### src/rtl/spi_master_mc.sv
// Multi-mode SPI master: all four SPI modes, runtime word length, bit order, SCK divider
// and optional chip-select hold between words; one engine shared by several slaves.
module spi_master_mc #(
    parameter int DATA_WIDTH = 16,
    parameter int CS_COUNT   = 4,
    parameter int DIV_WIDTH  = 8,
    parameter int LEN_WIDTH  = $clog2(DATA_WIDTH),
    parameter int SEL_WIDTH  = (CS_COUNT > 1) ? $clog2(CS_COUNT) : 1
) (
    input  logic                  clk,
    input  logic                  rst_n,
    // start: single-cycle request, sampled only while idle (busy=0); ignored otherwise.
    // done: single-cycle completion pulse in the first idle cycle, data_out valid from then on.
    input  logic                  start,
    input  logic                  cpol,
    input  logic                  cpha,
    input  logic                  lsb_first,
    input  logic                  hold_cs,
    input  logic [LEN_WIDTH-1:0]  word_len,
    input  logic [DIV_WIDTH-1:0]  clk_div,
    input  logic [SEL_WIDTH-1:0]  cs_sel,
    input  logic [DATA_WIDTH-1:0] data_in,
    input  logic                  miso,
    output logic                  mosi,
    output logic                  sck,
    output logic [CS_COUNT-1:0]   cs_n,
    output logic                  busy,
    output logic                  done,
    output logic [DATA_WIDTH-1:0] data_out
);

    typedef enum logic [1:0] {IDLE, LEAD, XFER, TRAIL} state_t;
    state_t state, state_next;

    logic [DIV_WIDTH-1:0]  cnt, div_q;
    logic [LEN_WIDTH:0]    bit_cnt, n_bits;
    logic [LEN_WIDTH-1:0]  len_q, tx_pos, rx_pos, rx_lo, first_pos;
    logic [DATA_WIDTH-1:0] tx_q, rx_q;
    logic                  cpol_q, cpha_q, lsb_q, hold_q;
    logic                  tick, leading, toggle, finish;

    function automatic logic [CS_COUNT-1:0] cs_decode(input logic [SEL_WIDTH-1:0] sel);
        cs_decode = '1;
        for (int i = 0; i < CS_COUNT; i++)
            if (int'(sel) == i) cs_decode[i] = 1'b0;
    endfunction

    assign busy    = (state != IDLE);
    assign n_bits  = {1'b0, len_q} + 1'b1;
    // bit_cnt counts leading edges taken; with cpha=1 the sample belongs to the previous bit
    assign tx_pos    = lsb_q ? bit_cnt[LEN_WIDTH-1:0] : len_q - bit_cnt[LEN_WIDTH-1:0];
    assign rx_lo     = cpha_q ? bit_cnt[LEN_WIDTH-1:0] - 1'b1 : bit_cnt[LEN_WIDTH-1:0];
    assign rx_pos    = lsb_q ? rx_lo : len_q - rx_lo;
    assign first_pos = lsb_first ? '0 : word_len;

    always_ff @(posedge clk) begin
        if (!rst_n) state <= IDLE;
        else        state <= state_next;
    end

    always_comb begin
        state_next = state;
        tick       = (cnt == '0);
        leading    = (sck == cpol_q);
        toggle     = 1'b0;
        finish     = 1'b0;
        case (state)
            IDLE:  if (start) state_next = LEAD;
            LEAD:  if (tick) begin
                       state_next = XFER;
                       toggle     = 1'b1;
                   end
            // the transfer ends once all bits are clocked and sck is back at its idle level
            XFER:  if (tick) begin
                       if (leading && bit_cnt == n_bits) state_next = TRAIL;
                       else                              toggle     = 1'b1;
                   end
            TRAIL: if (tick) begin
                       state_next = IDLE;
                       finish     = 1'b1;
                   end
            default: state_next = IDLE;
        endcase
    end

    always_ff @(posedge clk) begin
        if (!rst_n) begin
            cnt      <= '0;
            div_q    <= '0;
            bit_cnt  <= '0;
            len_q    <= '0;
            tx_q     <= '0;
            rx_q     <= '0;
            cpol_q   <= 1'b0;
            cpha_q   <= 1'b0;
            lsb_q    <= 1'b0;
            hold_q   <= 1'b0;
            sck      <= 1'b0;
            mosi     <= 1'b0;
            cs_n     <= '1;
            done     <= 1'b0;
            data_out <= '0;
        end else begin
            done <= finish;
            if (state == IDLE) begin
                if (start) begin
                    cpol_q  <= cpol;
                    cpha_q  <= cpha;
                    lsb_q   <= lsb_first;
                    hold_q  <= hold_cs;
                    len_q   <= word_len;
                    div_q   <= clk_div;
                    tx_q    <= data_in;
                    cnt     <= clk_div;
                    bit_cnt <= '0;
                    rx_q    <= '0;
                    sck     <= cpol;
                    mosi    <= data_in[first_pos];
                    cs_n    <= cs_decode(cs_sel);
                end
            end else begin
                cnt <= tick ? div_q : cnt - 1'b1;
                if (toggle) begin
                    sck <= ~sck;
                    if (leading) begin
                        bit_cnt <= bit_cnt + 1'b1;
                        if (cpha_q) mosi <= tx_q[tx_pos];
                        else        rx_q[rx_pos] <= miso;
                    end else if (cpha_q) begin
                        rx_q[rx_pos] <= miso;
                    end else if (bit_cnt != n_bits) begin
                        mosi <= tx_q[tx_pos];
                    end
                end
                if (finish) begin
                    data_out <= rx_q;
                    mosi     <= 1'b0;
                    if (!hold_q) cs_n <= '1;
                end
            end
        end
    end

endmodule

### config.mk
export PLATFORM = asap7
export DESIGN_NAME = spi_master_mc
export DESIGN_NICKNAME = d
export VERILOG_FILES = /design/src/rtl/spi_master_mc.sv
export SDC_FILE = /design/constraint.sdc
export NUM_CORES = 1
export LEC_CHECK = 0
export ABC_AREA = 1
export BUFFER_PORTS_ARGS = -buffer_cell BUFx2_ASAP7_75t_R
export CORE_ASPECT_RATIO = 0.75
export CORE_MARGIN = 0.75
export CORE_UTILIZATION = 54
export CORNER = BC
export DETAILED_ROUTE_END_ITERATION = 10
export PLACE_DENSITY = 0.85
export SETUP_SLACK_MARGIN = 15.0
export SLEW_MARGIN = 20
export SYNTH_ARGS = -nofsm -noshare
export SYNTH_HDL_FRONTEND = slang
export SYNTH_SLANG_ARGS = --single-unit
### constraint.sdc
# times in ps, capacitances in fF
create_clock -name clk -period 299 [get_ports clk]
set_clock_uncertainty 15 [all_clocks]
set_input_delay 44.85 -clock clk [delete_from_list [all_inputs] [get_ports clk]]
set_output_delay 44.85 -clock clk [all_outputs]
set_load 2 [all_outputs]
After elaboration in Yosys (flattened, before gate mapping)
Index checks and enable logic that the tools add are counted.
{"block": "totals", "regBits": 86, "inputBits": 38, "out_inout_bits": 24, "word_cells": 120}
{"block": "op_classes", "add_sub_neg": 6, "magnitude_cmp": 4, "n_eq_ne": 18, "n_mux": 54, "n_bitwise": 2, "reduce_logical": 20}
{"cell": "two-way mux 16 bit", "count": 6}
{"cell": "two-way mux 4 bit", "count": 8}
{"cell": "two-way mux 8 bit", "count": 3}
{"cell": "two-way mux 1 bit", "count": 22}
{"cell": "two-way mux 5 bit", "count": 4}
{"cell": "bitwise mux 16 bit", "count": 1}
{"cell": "less-than comparator 4 x 5 -> 1 bit (second input constant)", "count": 3}
{"cell": "two-way mux 2 bit", "count": 5}
{"cell": "!= test 2 bit (second input constant)", "count": 5}
{"cell": "AND reduction 5 bit", "count": 2}
{"cell": "binary-select mux 1 bit (select 4 bit)", "count": 2}
{"cell": "== test 2 bit (second input constant)", "count": 4}
{"cell": "zero test 8 bit", "count": 1}
{"cell": "case mux 2 bit (4 select lines)", "count": 1}
{"cell": "nonzero test 2 bit", "count": 4}
{"cell": "subtractor 4 bit", "count": 2}
{"cell": "subtractor 8 x 1 -> 8 bit (second input constant)", "count": 1}
{"cell": "AND reduction 2 bit", "count": 3}
{"cell": "AND reduction 3 bit", "count": 2}
{"cell": "nonzero test 3 bit", "count": 2}
{"cell": "adder 4 x 1 -> 5 bit (second input constant)", "count": 1}
{"cell": "adder 5 x 1 -> 5 bit (second input constant)", "count": 1}
{"cell": "== test 5 bit", "count": 1}
{"cell": "!= test 5 bit", "count": 1}
{"cell": "15 further kinds", "count": 19}

Logic depth before layout (Yosys ltp)
Gate-level depths: netlist of the first run.
{"block": "logic_depth", "depth_word": 13, "mapped_depth": 17, "ltp_nobuf": 16}

Worst setup path before layout of the first run
Ideal clock, no wire load.
{"block": "synth_path", "kind": "reg-to-reg", "from": "register bit_cnt[1]", "to": "register rx_q[0]", "setup_ps": 13.9, "t_arrival_ps": 294.8, "required_ps": 270.1, "setup_slack_ps": -24.7, "path_stages_with_launch": 17, "n_path_buf": 1, "period_less_slack_ps": 323.7, "cell_sequence": "DFFHQNx1 -> BUFx6f -> INVx2 -> NAND2x2 -> NAND2x1 -> AO21x2 -> FAx1 -> FAx1 -> AO21x1 -> AO21x1 -> XOR2x2 -> INVx2 -> NAND2x2 -> NOR2x2 -> NOR2x1 -> OAI21x1 -> AOI21x1"}
{"block": "synth_via", "elab_chain_cells": 13, "elab_cells_between_ends": 22, "cone_classes": "add/sub (2); order compare (2); eq/ne (1); mux (13); reduce/logical (4)"}
{"element": "start, declared", "line": "36", "text": "logic [LEN_WIDTH:0] bit_cnt, n_bits;"}
{"element": "start signal, assigned", "line": "126", "text": "bit_cnt <= bit_cnt + 1'b1;"}
{"element": "subtractor 4 x 1 -> 4 bit", "line": "52", "text": "assign rx_lo = cpha_q ? bit_cnt[LEN_WIDTH-1:0] - 1'b1 : bit_cnt[LEN_WIDTH-1:0];"}
{"element": "two-way mux 4 bit", "line": "52"}
{"element": "subtractor 4 bit", "line": "53", "text": "assign rx_pos = lsb_q ? rx_lo : len_q - rx_lo;"}
{"element": "two-way mux 4 bit", "line": "53"}
{"element": "less-than comparator 4 x 5 -> 1 bit (not written as such) / greater-or-equal comparator 4 x 1 -> 1 bit (equally long branches)", "line": "128, 130"}
{"element": "logical AND 1 bit (not written as such)", "line": "128, 130"}
{"element": "two-way mux 1 bit (not written as such)", "line": "128, 130"}
{"element": "demux 1 bit (select 4 bit)", "line": "128, 130"}
{"element": "bitwise mux 16 bit", "line": "128, 130"}
{"element": "two-way mux 16 bit, on equally long branches", "line": "129, 127"}
{"element": "two-way mux 16 bit", "line": "125", "text": "if (leading) begin"}
{"element": "two-way mux 16 bit", "line": "123", "text": "if (toggle) begin"}
{"element": "two-way mux 16 bit", "line": "105", "text": "if (state == IDLE) begin"}
{"element": "end signal, assigned by index", "line": "128", "text": "else rx_q[rx_pos] <= miso;"}
{"element": "end signal, assigned by index", "line": "130", "text": "rx_q[rx_pos] <= miso;"}
{"element": "end, declared", "line": "38", "text": "logic [DATA_WIDTH-1:0] tx_q, rx_q;"}
Several ways; a longest one is shown, not always the timed one. The select of a mux whose other input is x is not followed.
A chain may end at the register's enable or synchronous reset.

Worst setup path after layout of the first run
{"block": "layout_path", "from": "register bit_cnt[1]", "to": "register rx_q[4]"}
The elaborated chain is that of the path after synthesis.

==> flow_metrics.env, run 1 <==
export IMPL_ys_seq_area_share_pct=31.3
export IMPL_drc=0
export IMPL_cp_start_kind="register"
export IMPL_drt_iter0_drc=119
export IMPL_dpl_hpwl_um=1050
export IMPL_dp_cells=782
export IMPL_ant_nets=0
export IMPL_setup_ws_ps=-14.3
export IMPL_final_cell_mix="INVx1, BUFx2, DFFHQNx1, NOR2x1, NAND2x1"
export IMPL_clkTransAtPathRegs_ps=20
export IMPL_cellPowerDensity_nw_per_um2=27600
export IMPL_die_h_um=12.0
export IMPL_ys_warnings_count=1
export IMPL_routedWlPerCell_um=1.72
export IMPL_synth_avg_cell_area_um2=0.123
export IMPL_core_rowCount=38
export IMPL_cts_root_buffer_cell="BUFx4"
export IMPL_cts_tree="built"
export IMPL_nFillCells=695
export IMPL_crit_path_max_incr_delay_ps=54
export IMPL_cts_path_max_buffers=2
export IMPL_die_w_um=15.6
export IMPL_clk_latency_ps=49
export IMPL_dieArea_um2=188
export IMPL_numCtsBuffers=9
export IMPL_critPathKind="register to register"
export IMPL_slew_limit_headroom_pct=55.6
export IMPL_drive_gt1_share_pct=36.1
export IMPL_yosys_register_bits=86
export IMPL_area_growth_pct=13.1
export IMPL_antenna_cells=0
export IMPL_status="finished, violations left"
export IMPL_violations="negative setup slack"
export IMPL_crit_arrival_ps=337
export IMPL_grt_pass1_wl_um=2450
export IMPL_dp_slack_ps=-20.9
export IMPL_vias=5679
export IMPL_setup_violations=16
export IMPL_required_ps=323
export IMPL_critPathMaxFanout=4
export IMPL_hold_class="input pin to register"
export IMPL_cp_slowest_cell="DFFHQNx2"
export IMPL_finalNonFillerCells=832
export IMPL_endpoint_kind="register"
export IMPL_finalCriticalPeriod_ps=313
export IMPL_port_buffers=61
export IMPL_first_pass_iters=4
export IMPL_netlist_area_um2=80.1
export IMPL_viasPerCell=6.83
export IMPL_grt_overflow=0
export IMPL_ir_worst_vdd_mv=6.77
export IMPL_fp_coreArea_um2=144
export IMPL_start_util_pct=55.6
export IMPL_layout_commonest_cell="INVx1"
export IMPL_wl_um=1430
export IMPL_grt_util_all_layers_pct=9.82
export IMPL_tightest_slew_ps=142
export IMPL_gp_congestion=0.556
export IMPL_leakagePower_nw=57.4
export IMPL_multi_input_area_um2=46.7
export IMPL_syn_nets=695
export IMPL_syn_inst=653
export IMPL_fin_crit_sh_pct=105
export IMPL_grt_max_degree=42
export IMPL_ctsHtreeMaxLevel=3
export IMPL_max_freq_mhz=3190
export IMPL_rsz0062_at_grt="yes"
export IMPL_drv_slew=0
export IMPL_finalHoldViolations=0
export IMPL_ios=62
export IMPL_grt_pass1_vias=5575
export IMPL_nets=793
export IMPL_cts_sinks=86
export IMPL_cp_cell_sequence="INVx4 -> NAND2x2 -> NAND2x1 -> AO21x2 -> FAx1 -> FAx1 -> AO21x1 -> AO21x1 -> XOR2x2 -> INVx3 -> NAND2x2 -> NOR2x1 -> NOR2x1 -> OAI21x1 -> AOI21x1"
export IMPL_seqCellArea_um2=25.1
export IMPL_drv_cap=0
export IMPL_yosysUniqueCellTypes=34
sequential cells by signal (all words and copies together) (netlist names):
| name | cells |
|---|---|
| bit_cnt | 5 |
| cnt | 8 |
| cpha_q | 1 |
| cpol_q | 1 |
| cs_n | 4 |
| data_out | 16 |
| div_q | 8 |
| done | 1 |
| hold_q | 1 |
| len_q | 4 |
| lsb_q | 1 |
| mosi | 1 |
| rx_q | 16 |
| sck | 1 |
| state | 2 |
| tx_q | 16 |
report_power, final:
part / internal, mW / switching, mW
Clock: 0.112 / 0.158
Combinational: 0.605 / 0.977
Sequential: 0.577 / 0.0698
Total: 1.29 / 1.20
critical path: cells and delay by family, from the launching register on:
family          cells  cell delay, ps
compound gates      5              77
xor+xnor            1              29
fa+ha+maj           2              44
buf+inv             2              18
flops               1              54
simple gates        5              63
area by class of cell:
class                           count  area share [%]
Sequential cell                    86            27.7
Clock buffer                       12            1.43
Tap cell                           76            2.45
Timing Repair Buffer              125            11.2
Clock inverter                      4           0.402
Inverter                          101            5.25
Multi-Input combinational cell    428            51.6
cells by family after synthesis:
logic type / synth area share, %
compound gates: 29.4
simple gates: 24.5
buf+inv: 10.5
flops: 31.3
xor+xnor: 3.28
fa+ha+maj: 1.02
cells in the mapped netlist:
| cell type | count | area [um^2] |
|---|---|---|
| INVx1 | 90 | 3.94 |
| DFFHQNx1 | 86 | 25.1 |
| NOR2x1 | 64 | 5.60 |
| NAND2x1 | 60 | 5.25 |
| AOI21x1 | 56 | 6.53 |
| OAI21x1 | 49 | 5.72 |
| OA21x2 | 46 | 4.69 |
| AO21x1 | 40 | 3.50 |
| BUFx2 | 22 | 1.60 |
| NAND3x1 | 21 | 3.37 |
| OA211x2 | 21 | 2.45 |
| AND2x2 | 11 | 0.962 |
| NAND2x2 | 10 | 1.46 |
| NOR2x2 | 10 | 1.46 |
| BUFx6f | 9 | 1.31 |
| AND3x1 | 8 | 0.700 |
| XOR2x2 | 8 | 1.28 |
| INVx2 | 7 | 0.408 |
| BUFx3 | 5 | 0.437 |
| FAx1 | 4 | 0.816 |
| XNOR2x2 | 4 | 0.642 |
| AO221x1 | 3 | 0.437 |
| OR2x2 | 3 | 0.262 |
| XOR2x1 | 3 | 0.525 |
| INVx3 | 2 | 0.146 |
| INVx4 | 2 | 0.175 |
| NOR3x1 | 2 | 0.321 |
| AND2x4 | 1 | 0.146 |
| AND4x2 | 1 | 0.117 |
| AO21x2 | 1 | 0.102 |
| BUFx12f | 1 | 0.262 |
| BUFx4 | 1 | 0.102 |
| OAI22x1 | 1 | 0.146 |
| XNOR2x1 | 1 | 0.175 |
through the flow:
stage	power (mW)	hold WS [ps]	setup TNS (ps)	instance area, um^2	utilization [%]
after global routing	2.59	2.48	-354	90.6	62.9
final	2.50	4.30	-176	90.6	62.9
after detailed placement	2.20	20.8	-265	85.9	59.6
after CTS	2.49	0.356	-155	90.0	62.5
after global placement	2.17	20.3	-179	85.9	59.6
after floorplan	2.05	19.0	-202	80.2	-
what timing repair did:
item | CTS | global route
endpoints found under the hold margin | 22 | 1
setup endpoints to repair | 17 | 17
hold buffers | 22 | 1
pin swaps | 4 | 4
gates resized for setup | 7 | 3
setup buffers | 7 | 4
routing by layer:
| layer | track usage [%] | wire length (um) |
|---|---|---|
| M6 | 0 | 0 |
| M7 | 0 | 0 |
| M5 | 1.86 | 34 |
| M2 | 21.8 | 539 |
| M4 | 3.36 | 134 |
| M3 | 20.6 | 723 |
final timing paths:
| path | from | cells after the start | slack (ps) | endpoint |
|---|---|---|---|---|
| setup / recovery | bit_cnt[1] | 15 | -14 | rx_q[4] |
| hold reg to reg | tx_q[14] | 1 | 21 | tx_q[14] |
| setup reg to reg | bit_cnt[1] | 15 | -14 | rx_q[4] |
| hold / removal | data_in[13] | 4 | 4 | tx_q[13] |
Note: power is estimated with default switching activity, not from simulation.
==> run 2, diff against run 1 <==
--- a/config.mk
+++ b/config.mk
@@ -13,7 +13,7 @@
 export CORNER = BC
 export DETAILED_ROUTE_END_ITERATION = 10
 export PLACE_DENSITY = 0.85
-export SETUP_SLACK_MARGIN = 15.0
+export SETUP_SLACK_MARGIN = 2.0
 export SLEW_MARGIN = 20
 export SYNTH_ARGS = -nofsm -noshare
 export SYNTH_HDL_FRONTEND = slang
==> flow_metrics.env, run 2 (synthesis results as in run 1) <==
export IMPL_cts_tree="built"
export IMPL_setup_ws_ps=-15.8
export IMPL_max_freq_mhz=3180
export IMPL_start_util_pct=55.6
export IMPL_cp_top_family="compound AO/OA/AOI/OAI gates"
export IMPL_wl_um=1420
export IMPL_drive_gt1_share_pct=35.9
export IMPL_reg2regPathDepth=15
export IMPL_ant_nets=0
export IMPL_ir_worst_vdd_mv=6.69
export IMPL_cts_path_max_buffers=2
export IMPL_numCtsBuffers=9
export IMPL_finalHoldViolations=0
export IMPL_reg2reg_to="rx_q[4]"
export IMPL_tightest_slew_ps=142
export IMPL_viasPerCell=6.80
export IMPL_port_buffers=61
export IMPL_die_w_um=15.6
export IMPL_crit_path_max_incr_delay_ps=54
export IMPL_vias=5653
export IMPL_cp_slowest_cell="DFFHQNx2"
export IMPL_cellPowerDensity_nw_per_um2=27600
export IMPL_fin_crit_sh_pct=105
export IMPL_leakagePower_nw=56.7
export IMPL_grt_overflow=0
export IMPL_dieArea_um2=188
export IMPL_crit_arrival_ps=339
export IMPL_gp_congestion=0.556
export IMPL_hold_start="data_in[15]"
export IMPL_grt_max_degree=42
export IMPL_cts_sinks=86
export IMPL_dpl_hpwl_um=1050
export IMPL_clk_latency_ps=49
export IMPL_top_regs="data_out (16), rx_q (16), tx_q (16)"
export IMPL_critPathMaxFanout=4
export IMPL_routedWlPerCell_um=1.71
export IMPL_fp_coreArea_um2=144
export IMPL_clkTransAtPathRegs_ps=21
export IMPL_cts_root_buffer_cell="BUFx4"
export IMPL_utilization_pct=62.7
export IMPL_core_rowCount=38
export IMPL_drc=0
export IMPL_crit_buf_inv=2
export IMPL_status="finished, violations left"
export IMPL_drv_cap=0
export IMPL_r2r_slack_ps=-16
export IMPL_final_cell_mix="INVx1, BUFx2, DFFHQNx1, NOR2x1, NAND2x1"
export IMPL_grt_pass1_vias=5560
export IMPL_finalCriticalPeriod_ps=315
export IMPL_rsz0062_at_grt="yes"
export IMPL_ios=62
export IMPL_critPathKind="register to register"
export IMPL_drt_iter0_drc=96
export IMPL_ctsHtreeMaxLevel=3
export IMPL_fin_hold_ws_ps=4.22
export IMPL_drv_slew=0
export IMPL_cp_start_kind="register"
export IMPL_first_pass_iters=4
export IMPL_grt_util_all_layers_pct=9.77
export IMPL_violations="negative setup slack"
export IMPL_grt_pass1_wl_um=2440
export IMPL_nets=792
export IMPL_die_h_um=12.0
export IMPL_required_ps=323
export IMPL_antenna_cells=0
export IMPL_slew_limit_headroom_pct=55.7
export IMPL_setup_violations=16
export IMPL_area_growth_pct=12.7
export IMPL_min_to="tx_q[15]"
export IMPL_layout_commonest_cell="INVx1"
export IMPL_reg2reg_from="bit_cnt[1]"
export IMPL_cp_cell_sequence="INVx4 -> NAND2x2 -> NAND2x1 -> AO21x2 -> FAx1 -> FAx1 -> AO21x1 -> AO21x1 -> XOR2x2 -> INVx3 -> NAND2x2 -> NOR2x1 -> NOR2x1 -> OAI21x1 -> AOI21x1"
export IMPL_endpoint_kind="register"
export IMPL_min_path_cells=4
export IMPL_hold_class="input pin to register"
[run 2: cell types whose count changed in the layout (fill, tap and decap cells not counted)]
| cell | before | now |
|---|---|---|
| INVx2 | 8 | 7 |
| BUFx12f | 1 | 0 |
| BUFx4f | 0 | 1 |
| INVx1 | 87 | 88 |
| BUFx6f | 5 | 4 |
[run 2: worst max path at each step]
stage                           from       to  slack (ps)  cells past startpoint
after global placement    bit_cnt[1]  rx_q[1]         -16                     15
final                     bit_cnt[1]  rx_q[4]         -16                     15
after global routing      bit_cnt[1]  rx_q[4]         -27                     15
after floorplan           bit_cnt[1]  rx_q[2]         -17                     16
after detailed placement  bit_cnt[1]  rx_q[3]         -21                     15
after CTS                 bit_cnt[1]  rx_q[0]         -14                     15
[run 2: per-stage QoR]
step | setup TNS (ps) | cells | area, um^2 | worst slack (ps) | total power, mW
floorplan | -202 | 653 | 80.2 | -17.3 | 2.05
global placement | -179 | 782 | 85.9 | -15.7 | 2.17
detailed placement | -265 | 782 | 85.9 | -20.9 | 2.20
CTS | -155 | 825 | 89.7 | -13.8 | 2.48
global route | -377 | 831 | 90.3 | -27.3 | 2.58
finish | -195 | 831 | 90.3 | -15.8 | 2.49
[run 2: power breakdown]
part / switching [mW] / internal, mW / leakage [nW]
Clock: 0.158 / 0.112 / 1.28
Combinational: 0.975 / 0.602 / 41.5
Sequential: 0.0696 / 0.577 / 14.0
[run 2: layer usage]
metal  part of all wire (%)  GRT usage (%)  vias up  wire [um]
M1                        -              -     2281          -
M2                       37           21.6     3017        531
M3                       51           20.5      301        724
M4                      9.2           3.36       54        131
M5                      2.3           1.86        0         32
M6                        0              0        0          0
M7                        0              0        -          0
[run 2: cell type report]
class | instances | area (um^2)
multi-input combinational | 428 | 46.7
clock inverter | 4 | 0.365
clock buffer | 12 | 1.30
timing repair buffer | 124 | 9.89
inverter | 101 | 4.74
fill | 694 | 53.7
sequential | 86 | 25.1
tap | 76 | 2.22
[run 2: repair_timing]
item | in CTS | in global routing
gates resized for setup | 2 | 3
hold buffers | 22 | 1
setup endpoints to repair | 16 | 17
pin swaps | 1 | 2
hold endpoints to repair | 22 | 1
setup buffers | 5 | 5
[run 2: worst reg2reg max path, delay by kind of cell, from the launching register on]
family,cells,stage delay (ps)
compound gates,5,78
simple gates,5,65
flops,1,54
fa+ha+maj,2,45
xor+xnor,1,30
buf+inv,2,19
